## config.mk

```make
export PLATFORM = ihp-sg13g2
export DESIGN_NAME = ulpi_cfg_seq
export DESIGN_NICKNAME = d
export VERILOG_FILES = /design/src/rtl/ulpi_cfg_seq.sv
export SDC_FILE = /design/constraint.sdc
export NUM_CORES = 1
export LEC_CHECK = 0
export BUFFER_PORTS_ARGS = -buffer_cell sg13g2_buf_2
export CORE_MARGIN = 20
export CORE_UTILIZATION = 30
export DETAILED_ROUTE_END_ITERATION = 10
export SLEW_MARGIN = 25
export SYNTH_ARGS = -nofsm -noshare
export SYNTH_HDL_FRONTEND = slang
export SYNTH_SLANG_ARGS = --single-unit
```

## constraint.sdc

```tcl
create_clock -name ULPI_CLK -period 1.75 [get_ports ULPI_CLK]
set_input_delay 0.2625 -clock ULPI_CLK [delete_from_list [all_inputs] [get_ports ULPI_CLK]]
set_output_delay 0.2625 -clock ULPI_CLK [all_outputs]
set_load 0.05 [all_outputs]
```

## src/rtl/ulpi_cfg_seq.sv

```systemverilog
// ULPI PHY configuration sequencer: power-up wait, fixed register init, read-back verify,
// then a host register command port. Every output is a flop decoded from the next state.
module ulpi_cfg_seq #(
   parameter int unsigned STARTUP_CYCLES = 1024,
   parameter int unsigned ACK_TIMEOUT    = 255
) (
   input  logic       ULPI_CLK,
   input  logic       RST,
   output logic [5:0] REG_ADDR,
   output logic [7:0] REG_DATA_WRITE,
   output logic       REG_WRITE_REQ,
   output logic       REG_READ_REQ,
   input  logic       REG_WRITE_ACK,
   input  logic       REG_READ_ACK,
   input  logic [7:0] REG_DATA_READ,
   input  logic       CMD_VALID,
   input  logic       CMD_WRITE,
   input  logic [5:0] CMD_ADDR,
   input  logic [7:0] CMD_DATA,
   output logic       CMD_READY,
   output logic       RSP_VALID,
   output logic [7:0] RSP_DATA,
   output logic       DONE,
   output logic       ERROR
);

   localparam int unsigned SuW = (STARTUP_CYCLES > 1) ? $clog2(STARTUP_CYCLES) : 1;
   localparam logic [SuW-1:0] SuLast   = SuW'(STARTUP_CYCLES - 1);
   localparam logic [7:0]     TmoLimit = 8'(ACK_TIMEOUT);
   localparam logic [5:0]     VfyAddr  = 6'h04;
   localparam logic [7:0]     VfyData  = 8'h48;

   typedef enum logic [3:0] {
      StWaitPu, StInitReq, StInitRel, StVfyReq, StVfyRel, StIdle, StHostReq, StHostRel, StFail
   } state_e;

   function automatic logic [13:0] init_entry(input logic [1:0] idx);
      logic [13:0] entry;
      case (idx)
         2'd0:    entry = {6'h0A, 8'h00};
         2'd1:    entry = {6'h07, 8'h00};
         default: entry = {VfyAddr, VfyData};
      endcase
      return entry;
   endfunction

   state_e         state_q, state_d;
   logic [SuW-1:0] su_q, su_d;
   logic [7:0]     tmo_q, tmo_d, tmo_inc;
   logic           tmo_hit;
   logic [1:0]     idx_q, idx_d;
   logic [7:0]     rd_q, rd_d;
   logic           cmd_write_q, cmd_write_d;
   logic [5:0]     cmd_addr_q, cmd_addr_d;
   logic [7:0]     cmd_data_q, cmd_data_d;
   logic           host_ack;
   logic [5:0]     addr_q, addr_d;
   logic [7:0]     wdata_q, wdata_d;
   logic           wreq_q, wreq_d, rreq_q, rreq_d;
   logic           ready_q, ready_d;
   logic           rsp_valid_q, rsp_valid_d;
   logic [7:0]     rsp_data_q, rsp_data_d;
   logic           done_q, done_d, error_q, error_d;

   always_comb begin
      state_d     = state_q;
      su_d        = su_q;
      tmo_d       = '0;
      idx_d       = idx_q;
      rd_d        = rd_q;
      cmd_write_d = cmd_write_q;
      cmd_addr_d  = cmd_addr_q;
      cmd_data_d  = cmd_data_q;
      addr_d      = addr_q;
      wdata_d     = wdata_q;
      rsp_valid_d = 1'b0;
      rsp_data_d  = rsp_data_q;
      tmo_inc     = tmo_q + 8'd1;
      tmo_hit     = (tmo_inc == TmoLimit);
      host_ack    = cmd_write_q ? REG_WRITE_ACK : REG_READ_ACK;

      // The timeout counter only runs while a request is outstanding; leaving a
      // request state returns it to zero, so every request rise starts from zero.
      unique case (state_q)
         StWaitPu: begin
            if (su_q == SuLast) begin
               state_d = StInitReq;
               idx_d   = 2'd0;
            end else begin
               su_d = su_q + SuW'(1);
            end
         end
         StInitReq: begin
            if (REG_WRITE_ACK) begin
               state_d = StInitRel;
            end else if (tmo_hit) begin
               state_d = StFail;
            end else begin
               tmo_d = tmo_inc;
            end
         end
         StInitRel: begin
            if (!REG_WRITE_ACK) begin
               if (idx_q == 2'd2) begin
                  state_d = StVfyReq;
               end else begin
                  idx_d   = idx_q + 2'd1;
                  state_d = StInitReq;
               end
            end
         end
         StVfyReq: begin
            if (REG_READ_ACK) begin
               rd_d    = REG_DATA_READ;
               state_d = (REG_DATA_READ == VfyData) ? StVfyRel : StFail;
            end else if (tmo_hit) begin
               state_d = StFail;
            end else begin
               tmo_d = tmo_inc;
            end
         end
         StVfyRel: begin
            if (!REG_READ_ACK) state_d = StIdle;
         end
         StIdle: begin
            if (CMD_VALID) begin
               cmd_write_d = CMD_WRITE;
               cmd_addr_d  = CMD_ADDR;
               cmd_data_d  = CMD_DATA;
               state_d     = StHostReq;
            end
         end
         StHostReq: begin
            if (host_ack) begin
               rd_d    = cmd_write_q ? 8'h00 : REG_DATA_READ;
               state_d = StHostRel;
            end else if (tmo_hit) begin
               state_d = StFail;
            end else begin
               tmo_d = tmo_inc;
            end
         end
         StHostRel: begin
            if (!host_ack) begin
               state_d     = StIdle;
               rsp_valid_d = 1'b1;
               rsp_data_d  = rd_q;
            end
         end
         StFail:  state_d = StFail;
         default: state_d = StFail;
      endcase

      wreq_d  = (state_d == StInitReq) || ((state_d == StHostReq) && cmd_write_d);
      rreq_d  = (state_d == StVfyReq) || ((state_d == StHostReq) && !cmd_write_d);
      ready_d = (state_d == StIdle);
      done_d  = (state_d == StIdle) || (state_d == StHostReq) || (state_d == StHostRel);
      error_d = (state_d == StFail);

      if (state_d == StInitReq) begin
         {addr_d, wdata_d} = init_entry(idx_d);
      end else if (state_d == StVfyReq) begin
         addr_d = VfyAddr;
      end else if (state_d == StHostReq) begin
         addr_d  = cmd_addr_d;
         wdata_d = cmd_data_d;
      end
   end

   always_ff @(posedge ULPI_CLK) begin
      if (RST) begin
         state_q     <= StWaitPu;
         su_q        <= '0;
         tmo_q       <= '0;
         idx_q       <= '0;
         rd_q        <= '0;
         cmd_write_q <= 1'b0;
         cmd_addr_q  <= '0;
         cmd_data_q  <= '0;
         addr_q      <= '0;
         wdata_q     <= '0;
         wreq_q      <= 1'b0;
         rreq_q      <= 1'b0;
         ready_q     <= 1'b0;
         rsp_valid_q <= 1'b0;
         rsp_data_q  <= '0;
         done_q      <= 1'b0;
         error_q     <= 1'b0;
      end else begin
         state_q     <= state_d;
         su_q        <= su_d;
         tmo_q       <= tmo_d;
         idx_q       <= idx_d;
         rd_q        <= rd_d;
         cmd_write_q <= cmd_write_d;
         cmd_addr_q  <= cmd_addr_d;
         cmd_data_q  <= cmd_data_d;
         addr_q      <= addr_d;
         wdata_q     <= wdata_d;
         wreq_q      <= wreq_d;
         rreq_q      <= rreq_d;
         ready_q     <= ready_d;
         rsp_valid_q <= rsp_valid_d;
         rsp_data_q  <= rsp_data_d;
         done_q      <= done_d;
         error_q     <= error_d;
      end
   end

   assign REG_ADDR       = addr_q;
   assign REG_DATA_WRITE = wdata_q;
   assign REG_WRITE_REQ  = wreq_q;
   assign REG_READ_REQ   = rreq_q;
   assign CMD_READY      = ready_q;
   assign RSP_VALID      = rsp_valid_q;
   assign RSP_DATA       = rsp_data_q;
   assign DONE           = done_q;
   assign ERROR          = error_q;

endmodule

```

==> reports/metrics.cfg, run 1 <==
[pwr]
ir_worst_vdd_mv = 5.81
p_leak_nw = 844
p_per_area_mw_per_mm2 = 502
totalPowerFinal_w = 0.00434

[critical_path]
r2r_slack_ns = 0.10
crit_fanout = 6
required_ns = 1.92
reg2reg_to = REG_DATA_WRITE[5]$_SDFFE_PP0P_
crit_path_start_kind = flip-flop
r2r_cells = 9
worstSetupPathType = reg2reg
worstPathArrival_ns = 1.82
r2r_start = tmo_q[3]$_SDFF_PP0_
cp-end-kind = flip-flop

[global_route]
grt_overflow_total = 0
grt_pass1_vias = 3070
globalRouteTotalUtil_pct = 4.61
antenna_found_initial = 0
top_usage_layer = Metal2
grt_use_metal4_pct = 0
grt_first_pass_wirelength_um = 19000
grtUsagemetal2_pct = 11.0
grt_max_degree = 17
grtUsagemetal3_pct = 7.79

[run_status]
violations = fanout limit
outcome = finished with violations

[timing]
slew_violations = 0
finalClockSkew_ns = 0.00388
tightest_slew_ns = 0.318
max_clock_freq_mhz = 607
slew_headroom_pct = 87.3
finalHoldViolations = 0
tns_ns = 0
rsz0062_at_grt = no
setup_viol = 0
post-route-period-util_pct = 94.2
period_minus_slack_ns = 1.65
drv_fanout = 1

[cts]
htreeDepth = 4
clock_latency_ns = 0.29
cts_num_sinks = 74
path_clk_slew_ns = 0.03
clockBufferDepth = 2
tritoncts = built
cts_made_buffers = 17
cts_root_buf = buf_8

[worst_hold_path]
holdPathEnd = cmd_addr_q[4]$_SDFF_PP0_
min_from = RST
hold_class = in2reg
hold_depth = 2

[floorplan]
die_h_um = 190
nWellTaps = 0
die-area_mm2 = 0.0361
io_pins = 56
start_util_pct = 31.4
core_area_mm2 = 0.0214
die_w_um = 190
std_cell_rows = 38

[synthesis]
synthDistinctLibCells = 37
synth-seq-cells = 74
synth_cells = 385
synth_area_per_cell_um2 = 17.5
seq_area_frac_synth_pct = 53.8
synthFlopType = dfrbpq_1
yosys_warnings = 1
syn_area_mm2 = 0.00674

[cells_and_area]
fillers = 1331
insertedDiodeCount = 0
nets = 580
area_growth_pct = 28.3
drive_above_1_share_pct = 17.1

[place]
hpwl_um = 9690
port_buffers = 55
gp_congestion = 0.517

[route]
routedWlPerCell_um = 22.0
dr.pass1.iters = 4
drcViolationCount = 0
totalWireLength_um = 12200
drt-vias-per-instance = 5.42
vias = 3011
drt_iter0_drc = 140
ant_nets = 0

[flow_run]
drv_cap = 0

[repair_timing]
item,in CTS,in global routing
resized for setup,0,5
hold buffers,0,0
setup buffers,0,8
setup endpoints to repair,0,14
[where the power goes]
group	internal, W	switching, W	total (W)
Clock	0.00137	0.000566	0.00194
Combinational	0.0000318	0.0000602	0.0000921
Sequential	0.00230	0.00000692	0.00231
Total	0.00371	0.000633	0.00434
[area by class of cell]
cell class                      instances  area, µm²  area share (%)
Clock inverter                          6       32.7           0.378
Clock buffer                           17        749            8.67
Tie cell                               74        537            6.21
Inverter                               11       59.9           0.692
Timing Repair Buffer                   97        840            9.71
Multi-Input combinational cell        277       2800            32.4
Sequential cell                        74       3630            42.0
[logic make-up after synthesis]
family / synth area share, %
xor gates and xnor gates: 3.23
other: 0.108
DFF: 53.8
and+or+nand+nor: 25.7
buffers and inverters: 4.58
muxes: 3.55
AOI/OAI and AO/OA: 8.99
[sequential cells by signal (all words and copies together) (netlist names), 2 cells and up]
| name | cells |
|---|---|
| su_q | 10 |
| cmd_addr_q | 6 |
| tmo_q | 8 |
| rd_q | 8 |
| REG_ADDR | 6 |
| REG_DATA_WRITE | 8 |
| cmd_data_q | 8 |
| RSP_DATA | 8 |
| idx_q | 2 |
| state_q | 3 |
[per-layer routing]
layer / share of wire (%) / wire length (µm)
Metal3: 46 / 5580
Metal2: 53 / 6430
Metal5: 0 / 0
Metal4: 1.8 / 224
[cell usage in the layout, fill, tap and decap left out, types with 11 or more instances in the layout]
master    count
tiehi        74
dfrbpq_1     71
buf_2        58
nand2_1      41
a21oi_1      38
buf_1        36
nor2_1       31
nand2b_1     24
nand3_1      21
inv_1        17
buf_16       16
nor2b_1      14
nor3_1       11
mux2_1       11
xor2_1       11
[worst max-delay path, stage by stage (launching register included)]
cell      delay (ns)
dfrbpq_1        0.21
and4_1          0.20
xor2_1          0.20
buf_1           0.12
a21o_2          0.13
nand4_1         0.14
nor3_2          0.17
buf_8           0.12
mux2_1          0.17
and2_1          0.08
[metrics by stage]
stage | instances | area (µm²) | hold slack, ns | setup WS (ns) | utilization, %
after floorplan | 458 | 7270 | 0.274 | 0.177 | -
after global placement | 525 | 7790 | 0.281 | 0.0547 | 36.3
after detailed placement | 525 | 7790 | 0.285 | 0.00418 | 36.3
after CTS | 548 | 8570 | 0.120 | 0.0196 | 40.0
after global routing | 556 | 8650 | 0.108 | 0.00489 | 40.3
final | 556 | 8650 | 0.132 | 0.101 | 40.3
[cells in the mapped netlist (all sizes together) (8+ instances only)]
cell,n,share of area (%)
nand2b,24,3.2
nor2,31,3.3
o21ai,8,1.1
nor2b,14,1.9
xor2,11,2.4
nand3,21,2.8
buf,22,3.7
inv,11,0.89
a21oi,39,5.3
dfrbpq,74,54
mux2,13,3.6
and2,10,1.3
nand2,42,4.6
nor3,15,2.5
[worst max path at each step]
stage	slack, ns	cells past startpoint	startpoint	to
5_1_grt	0.005	10	tmo_q[3]$_SDFF_PP0_	REG_ADDR[3]$_SDFFE_PP0P_
2_1_floorplan	0.18	9	tmo_q[0]$_SDFF_PP0_	REG_ADDR[0]$_SDFFE_PP0P_
4_1_cts	0.02	9	tmo_q[0]$_SDFF_PP0_	REG_ADDR[5]$_SDFFE_PP0P_
3_3_place_gp	0.05	10	REG_DATA_READ[2]	REG_DATA_WRITE[2]$_SDFFE_PP0P_
6_report	0.10	9	tmo_q[3]$_SDFF_PP0_	REG_DATA_WRITE[5]$_SDFFE_PP0P_
3_5_place_dp	0.004	11	REG_DATA_READ[2]	REG_ADDR[3]$_SDFFE_PP0P_
(Power assumes the default switching activity.)
==> run 2: changes to the inputs <==
CORE_MARGIN = 30   (was 20)
==> run 2 against run 1 <==
- the run still ends with fanout limit unresolved
- final area is 0.84% higher
- largest power group unchanged
- count of clock-buffer cells in the layout unchanged
- die area increased by 22%
- worst hold slack improved by 0.022 ns
==> reports/metrics.cfg, run 2 (synthesis gave the netlist of run 1 again) <==
[cts]
cts_made_buffers = 17  ; unchanged
htreeDepth = 4  ; unchanged
clockBufferDepth = 2  ; unchanged
path_clk_slew_ns = 0.03  ; about the same
tritoncts = built
cts_num_sinks = 74  ; unchanged
cts_root_buf = buf_8
holdBufCountCts = 0  ; unchanged
clock_latency_ns = 0.30  ; about the same

[critical_path]
r2r_start = tmo_q[1]$_SDFF_PP0_
r2r_cells = 9  ; unchanged
worstSetupPathType = reg2reg
cp-end-kind = flip-flop
r2r_slack_ns = 0.13  ; +0.02 ns
crit_path_start_kind = flip-flop
required_ns = 1.92  ; about the same
crit_fanout = 6  ; unchanged
worstPathArrival_ns = 1.79  ; -0.03 ns
reg2reg_to = REG_DATA_WRITE[0]$_SDFFE_PP0P_

[cells_and_area]
drive_above_1_share_pct = 17.6  ; +0.50 points
final_area_mm2 = 0.00872  ; +0.84%
final_core_util_pct = 39.6  ; -0.70 points
nets = 587  ; +1.2%
largest_register = su_q
fillers = 1395  ; +4.8%
largest_reg_flops = 10  ; unchanged
final_common_cell = tiehi
insertedDiodeCount = 0  ; unchanged
area_growth_pct = 29.4
mostFrequentLayoutCells = tiehi (74), dfrbpq_1 (70), buf_2 (60)

[timing]
finalHoldViolations = 0  ; unchanged
hold_slack_ns = 0.154  ; +0.0217 ns
slew_headroom_pct = 86.1  ; -1.2 points
drv_fanout = 1  ; unchanged
setup_viol = 0  ; unchanged
period_minus_slack_ns = 1.62  ; -0.0238 ns
finalClockSkew_ns = 0.0227  ; +0.0188 ns
tightest_slew_ns = 0.348  ; +0.0303 ns
worst_slack_ns = 0.125  ; +0.0238 ns
post-route-period-util_pct = 92.9  ; -1.4 points
slew_violations = 0  ; unchanged
max_clock_freq_mhz = 615  ; +1.5%

[global_route]
grt_first_pass_wirelength_um = 20200  ; +6.1%
grt_pass1_vias = 3145  ; +2.4%
grt_max_degree = 17  ; unchanged
grt_overflow_total = 0  ; unchanged
antenna_found_initial = 0  ; unchanged
globalRouteTotalUtil_pct = 3.98  ; -0.63 points

[worst_hold_path]
min_from = REG_DATA_READ[0]
hold_class = in2reg
holdPathEnd = rd_q[0]$_SDFFE_PP0P_
hold_depth = 3  ; +1

[floorplan]
die_h_um = 210  ; +11%
std_cell_rows = 39  ; +2.6%
die_w_um = 210  ; +11%
core_area_mm2 = 0.0220  ; +2.6%
start_util_pct = 30.6  ; -0.81 points
nWellTaps = 0  ; unchanged
io_pins = 56  ; unchanged
die-area_mm2 = 0.0440  ; +22%

[route]
drt_iter0_drc = 109  ; -22%
drt-vias-per-instance = 5.40  ; -0.26%
routedWlPerCell_um = 23.2  ; +5.6%
drcViolationCount = 0  ; unchanged
dr.pass1.iters = 5  ; +1
vias = 3041  ; +1.0%
totalWireLength_um = 13100  ; +6.9%
ant_nets = 0  ; unchanged

[pwr]
p_leak_nw = 874  ; +3.6%
ir_worst_vdd_mv = 7.77  ; +34%
p_per_area_mw_per_mm2 = 499  ; -0.68%

[place]
hpwl_um = 10200  ; +5.5%
gp_congestion = 0.531  ; +2.6%
preCtsSetupSlack_ns = 0.0431  ; +0.0390 ns
port_buffers = 55  ; unchanged
postPlaceCellArea_mm2 = 0.00779  ; unchanged

[flow_run]
drv_cap = 0  ; unchanged

[run_status]
outcome = finished with violations
violations = fanout limit

run 2: changes by cell type in the layout (fill, tap and decap cells not counted):
cell      before  now
buf_1         36   41
buf_2         58   60
buf_4          2    1
buf_8          2    3
dfrbpq_1      71   70
dfrbpq_2       3    4
nor3_1        11   10
nor3_2         4    5
run 2: where the power goes:
| group | total (W) | internal (W) | switching (W) |
|---|---|---|---|
| logic | 0.0000923 | 0.0000310 | 0.0000613 |
| clock network | 0.00195 | 0.00138 | 0.000571 |
| registers | 0.00231 | 0.00230 | 0.00000654 |
| total | 0.00435 | 0.00371 | 0.000639 |
run 2: worst max path at each step:
| stage | start | endpoint |
|---|---|---|
| after floorplan | tmo_q[0]$_SDFF_PP0_ | REG_ADDR[0]$_SDFFE_PP0P_ |
| after global placement | REG_READ_ACK | REG_WRITE_REQ$_SDFF_PP0_ |
| after detailed placement | REG_DATA_READ[2] | REG_DATA_WRITE[0]$_SDFFE_PP0P_ |
| after CTS | tmo_q[0]$_SDFF_PP0_ | REG_ADDR[5]$_SDFFE_PP0P_ |
| after global routing | tmo_q[1]$_SDFF_PP0_ | REG_DATA_WRITE[6]$_SDFFE_PP0P_ |
| final | tmo_q[1]$_SDFF_PP0_ | REG_DATA_WRITE[0]$_SDFFE_PP0P_ |
run 2: area by class of cell:
class | instances | area, µm² | share of cell area, %
Sequential cell | 74 | 3630 | 41.7
Multi-Input combinational cell | 277 | 2810 | 32.2
Timing Repair Buffer | 104 | 904 | 10.4
Clock buffer | 17 | 749 | 8.59
Tie cell | 74 | 537 | 6.16
Inverter | 11 | 59.9 | 0.687
Clock inverter | 6 | 32.7 | 0.375
run 2: critical path, stage by stage, from the launching register on:
cell	delay [ns]
dfrbpq_2	0.20
and4_1	0.17
xor2_1	0.20
buf_1	0.12
a21o_2	0.12
buf_1	0.07
nand2b_1	0.15
a21oi_2	0.19
and3_1	0.17
a21o_1	0.08
run 2: repair_timing:
action                     in CTS  in global routing
setup endpoints to repair       0                 12
setup buffers                   0                 16
gates resized for setup         0                  9
run 2: per-layer routing:
metal / track usage, % / routed length, µm
Metal4: 0 / 168
Metal3: 6.76 / 6080
Metal5: 0 / 0
Metal2: 9.42 / 6840
run 2: metrics by stage:
step,setup TNS [ns],cells,power [W]
4_1_cts,0,547,0.00438
3_3_place_gp,0,524,0.00242
6_report,0,563,0.00435
2_1_floorplan,0,458,0.00238
5_1_grt,-0.301,563,0.00447
3_5_place_dp,0,524,0.00242
==> run 3: changes to the inputs <==
==> constraint.sdc (replaced) <==
create_clock -name ULPI_CLK -period 1.75 [get_ports ULPI_CLK]
set_input_delay 0.175 -clock ULPI_CLK [delete_from_list [all_inputs] [get_ports ULPI_CLK]]
set_output_delay 0.175 -clock ULPI_CLK [all_outputs]
set_load 0.05 [all_outputs]
==> run 3 against run 2 <==
- the run still ends with fanout limit unresolved
- via count rose by 1.2%
- die area did not move
- critical path depth fell by 1
- utilization fell by 0.59 points
- combinational power rose by 0.9%
- global-route usage rose by 0.13 points
- flip-flop and latch count did not move
- clock skew fell by 0.019 ns
- wire length barely moved
- sequential share of layout area rose by 0.55 points
- largest power group unchanged
- highest routed layer is now Metal5
==> reports/metrics.cfg, run 3 (synthesis gave the netlist of run 1 again) <==
[pwr]
p_int_w = 0.00371  ; about the same
pwr-share-comb_pct = 2.1  ; about the same
p_sw_share_pct = 14.7  ; about the same
power.share.clock_pct = 44.7  ; about the same
seqPwrFrac_pct = 53.1  ; about the same
ir_worst_vdd_mv = 6.95  ; -11%
power_switching_w = 0.000638  ; about the same
p_per_area_mw_per_mm2 = 507  ; +1.5%
p_leak_nw = 879  ; +0.58%

[floorplan]
die-area_mm2 = 0.0440  ; unchanged
io_pins = 56  ; unchanged
std_cell_rows = 39  ; unchanged
start_util_pct = 30.6  ; unchanged
die_w_um = 210  ; unchanged
die_h_um = 210  ; unchanged
core_area_mm2 = 0.0220  ; unchanged
nWellTaps = 0  ; unchanged

[global_route]
grt_use_metal4_pct = 0.0392  ; +0.039 points
grtUsagemetal3_pct = 7.09  ; +0.33 points
grt_max_degree = 17  ; unchanged
antenna_found_initial = 0  ; unchanged
grt_overflow_total = 0  ; unchanged
top_usage_layer = Metal2
grt_first_pass_wirelength_um = 20800  ; +3.0%
grtUsagemetal2_pct = 9.56  ; +0.14 points
grt_pass1_vias = 3305  ; +5.1%
globalRouteTotalUtil_pct = 4.11  ; +0.13 points

[critical_path]
crit_fanout = 6  ; unchanged
required_ns = 1.93  ; about the same
cp_top_family = simple AND/OR/NAND/NOR gates
r2r_start = tmo_q[2]$_SDFF_PP0_
r2r_cells = 8  ; -1
worstPathArrival_ns = 1.79  ; about the same
cp_num_buf_inv = 1  ; -1
reg2reg_to = REG_DATA_WRITE[1]$_SDFFE_PP0P_
cpPeakStageDelay_ns = 0.21  ; about the same
crit_path_start_kind = flip-flop
r2r_slack_ns = 0.14  ; about the same
crit_path_top_delay_cell = dfrbpq_1
crit_path_cell_trace = and4_1, xor2_1, a221oi_1, nor4_2, buf_1, a21oi_2, and3_1, a21o_1
cp-end-kind = flip-flop
worstSetupPathType = reg2reg

[route]
drt_iter0_drc = 99  ; -9.2%
vias = 3078  ; +1.2%
drt-vias-per-instance = 5.59  ; +3.4%
routedWlPerCell_um = 23.7  ; +2.1%
ant_nets = 0  ; unchanged
dr.pass1.iters = 4  ; -1
drcViolationCount = 0  ; unchanged
totalWireLength_um = 13100  ; about the same

[cells_and_area]
nets = 575  ; -2.0%
area_growth_pct = 27.5
mostFrequentLayoutCells = dfrbpq_1 (74), tiehi (74), buf_2 (58)
largest_register = su_q
final_cells = 551  ; -2.1%
insertedDiodeCount = 0  ; unchanged
drive_above_1_share_pct = 16.5  ; -1.1 points
largest_reg_flops = 10  ; unchanged

[timing]
worst_slack_ns = 0.137  ; +0.0117 ns
max_clock_freq_mhz = 620  ; +0.73%
drv_fanout = 1  ; unchanged
post-route-period-util_pct = 92.2  ; -0.67 points
finalClockSkew_ns = 0.00415  ; -0.0186 ns
slew_headroom_pct = 86.5  ; +0.40 points
tightest_slew_ns = 0.338  ; -0.00994 ns
period_minus_slack_ns = 1.61  ; -0.0117 ns
finalHoldViolations = 0  ; unchanged
setup_viol = 0  ; unchanged
slew_violations = 0  ; unchanged

[place]
placed_cells = 527  ; +0.57%
hpwl_um = 10400  ; +1.4%
preCtsSetupSlack_ns = 0.0575  ; +0.0143 ns
port_buffers = 55  ; unchanged
gp_congestion = 0.532  ; +0.34%

[cts]
path_clk_slew_ns = 0.03  ; about the same
tritoncts = built
holdBufCountCts = 0  ; unchanged
cts_made_buffers = 17  ; unchanged
cts_root_buf = buf_8
clock_latency_ns = 0.29  ; about the same
clockBufferDepth = 2  ; unchanged
htreeDepth = 4  ; unchanged
cts_num_sinks = 74  ; unchanged

[worst_hold_path]
hold_depth = 3  ; unchanged
min_from = REG_DATA_READ[6]
holdPathEnd = rd_q[6]$_SDFFE_PP0P_
hold_class = in2reg

[flow_run]
drv_cap = 0  ; unchanged

[run_status]
violations = fanout limit
outcome = finished with violations

run 3: cell types whose count changed in the layout (fill, tap and decap cells not counted):
cell      delta
buf_8        -2
buf_2        -2
dfrbpq_1     +4
buf_1        -8
dfrbpq_2     -4
run 3: metrics by stage:
stage	cell area, µm²	hold slack (ns)	setup TNS, ns	power (W)	utilization [%]
after floorplan	7270	0.274	0	0.00238	-
after global placement	7780	0.282	0	0.00242	35.4
after detailed placement	7780	0.289	0	0.00242	35.4
after CTS	8570	0.0473	0	0.00439	38.9
after global routing	8590	0.0617	-0.00443	0.00447	39.0
final	8590	0.0746	0	0.00435	39.0
run 3: power groups by stage:
stage / logic [W] / clock network (W) / registers, W
CTS: 0.0000911 / 0.00199 / 0.00231
global route: 0.000105 / 0.00205 / 0.00231
detailed placement: 0.0000901 / 0 / 0.00233
finish: 0.0000931 / 0.00195 / 0.00231
global placement: 0.0000888 / 0 / 0.00233
floorplan: 0.0000450 / 0 / 0.00234
run 3: worst max path at each step:
stage | from | end | slack (ns) | cells after the start
after CTS | tmo_q[2]$_SDFF_PP0_ | REG_ADDR[5]$_SDFFE_PP0P_ | 0.11 | 9
final | tmo_q[2]$_SDFF_PP0_ | REG_DATA_WRITE[1]$_SDFFE_PP0P_ | 0.14 | 8
after global placement | REG_DATA_READ[2] | REG_DATA_WRITE[7]$_SDFFE_PP0P_ | 0.12 | 9
after detailed placement | REG_DATA_READ[2] | REG_DATA_WRITE[7]$_SDFFE_PP0P_ | 0.06 | 9
after floorplan | tmo_q[0]$_SDFF_PP0_ | REG_ADDR[0]$_SDFFE_PP0P_ | 0.18 | 9
after global routing | tmo_q[2]$_SDFF_PP0_ | REG_DATA_WRITE[1]$_SDFFE_PP0P_ | -0.004 | 8
run 3: timing repair:
| action | in CTS | in global routing |
|---|---|---|
| resized for setup | 0 | 2 |
| setup endpoints to repair | 0 | 11 |
| setup buffers | 0 | 2 |
run 3: metal layers:
| layer | wire length, µm | up-vias |
|---|---|---|
| Metal5 | 1 | - |
| Metal4 | 280 | 2 |
| Metal3 | 6160 | 66 |
| Metal2 | 6630 | 1380 |
| Metal1 | - | 1630 |
run 3: cell type report:
cell class	instances	area, µm²
inverter	11	59.9
timing repair buffer	92	780
sequential	74	3630
clock inverter	6	32.7
tie	74	537
fill	1390	13400
multi-input combinational	277	2810
clock buffer	17	749
run 3: worst min-delay path: stages:
cell,delay [ns]
buf_2,0.06
nand3_1,0.04
a21oi_1,0.06
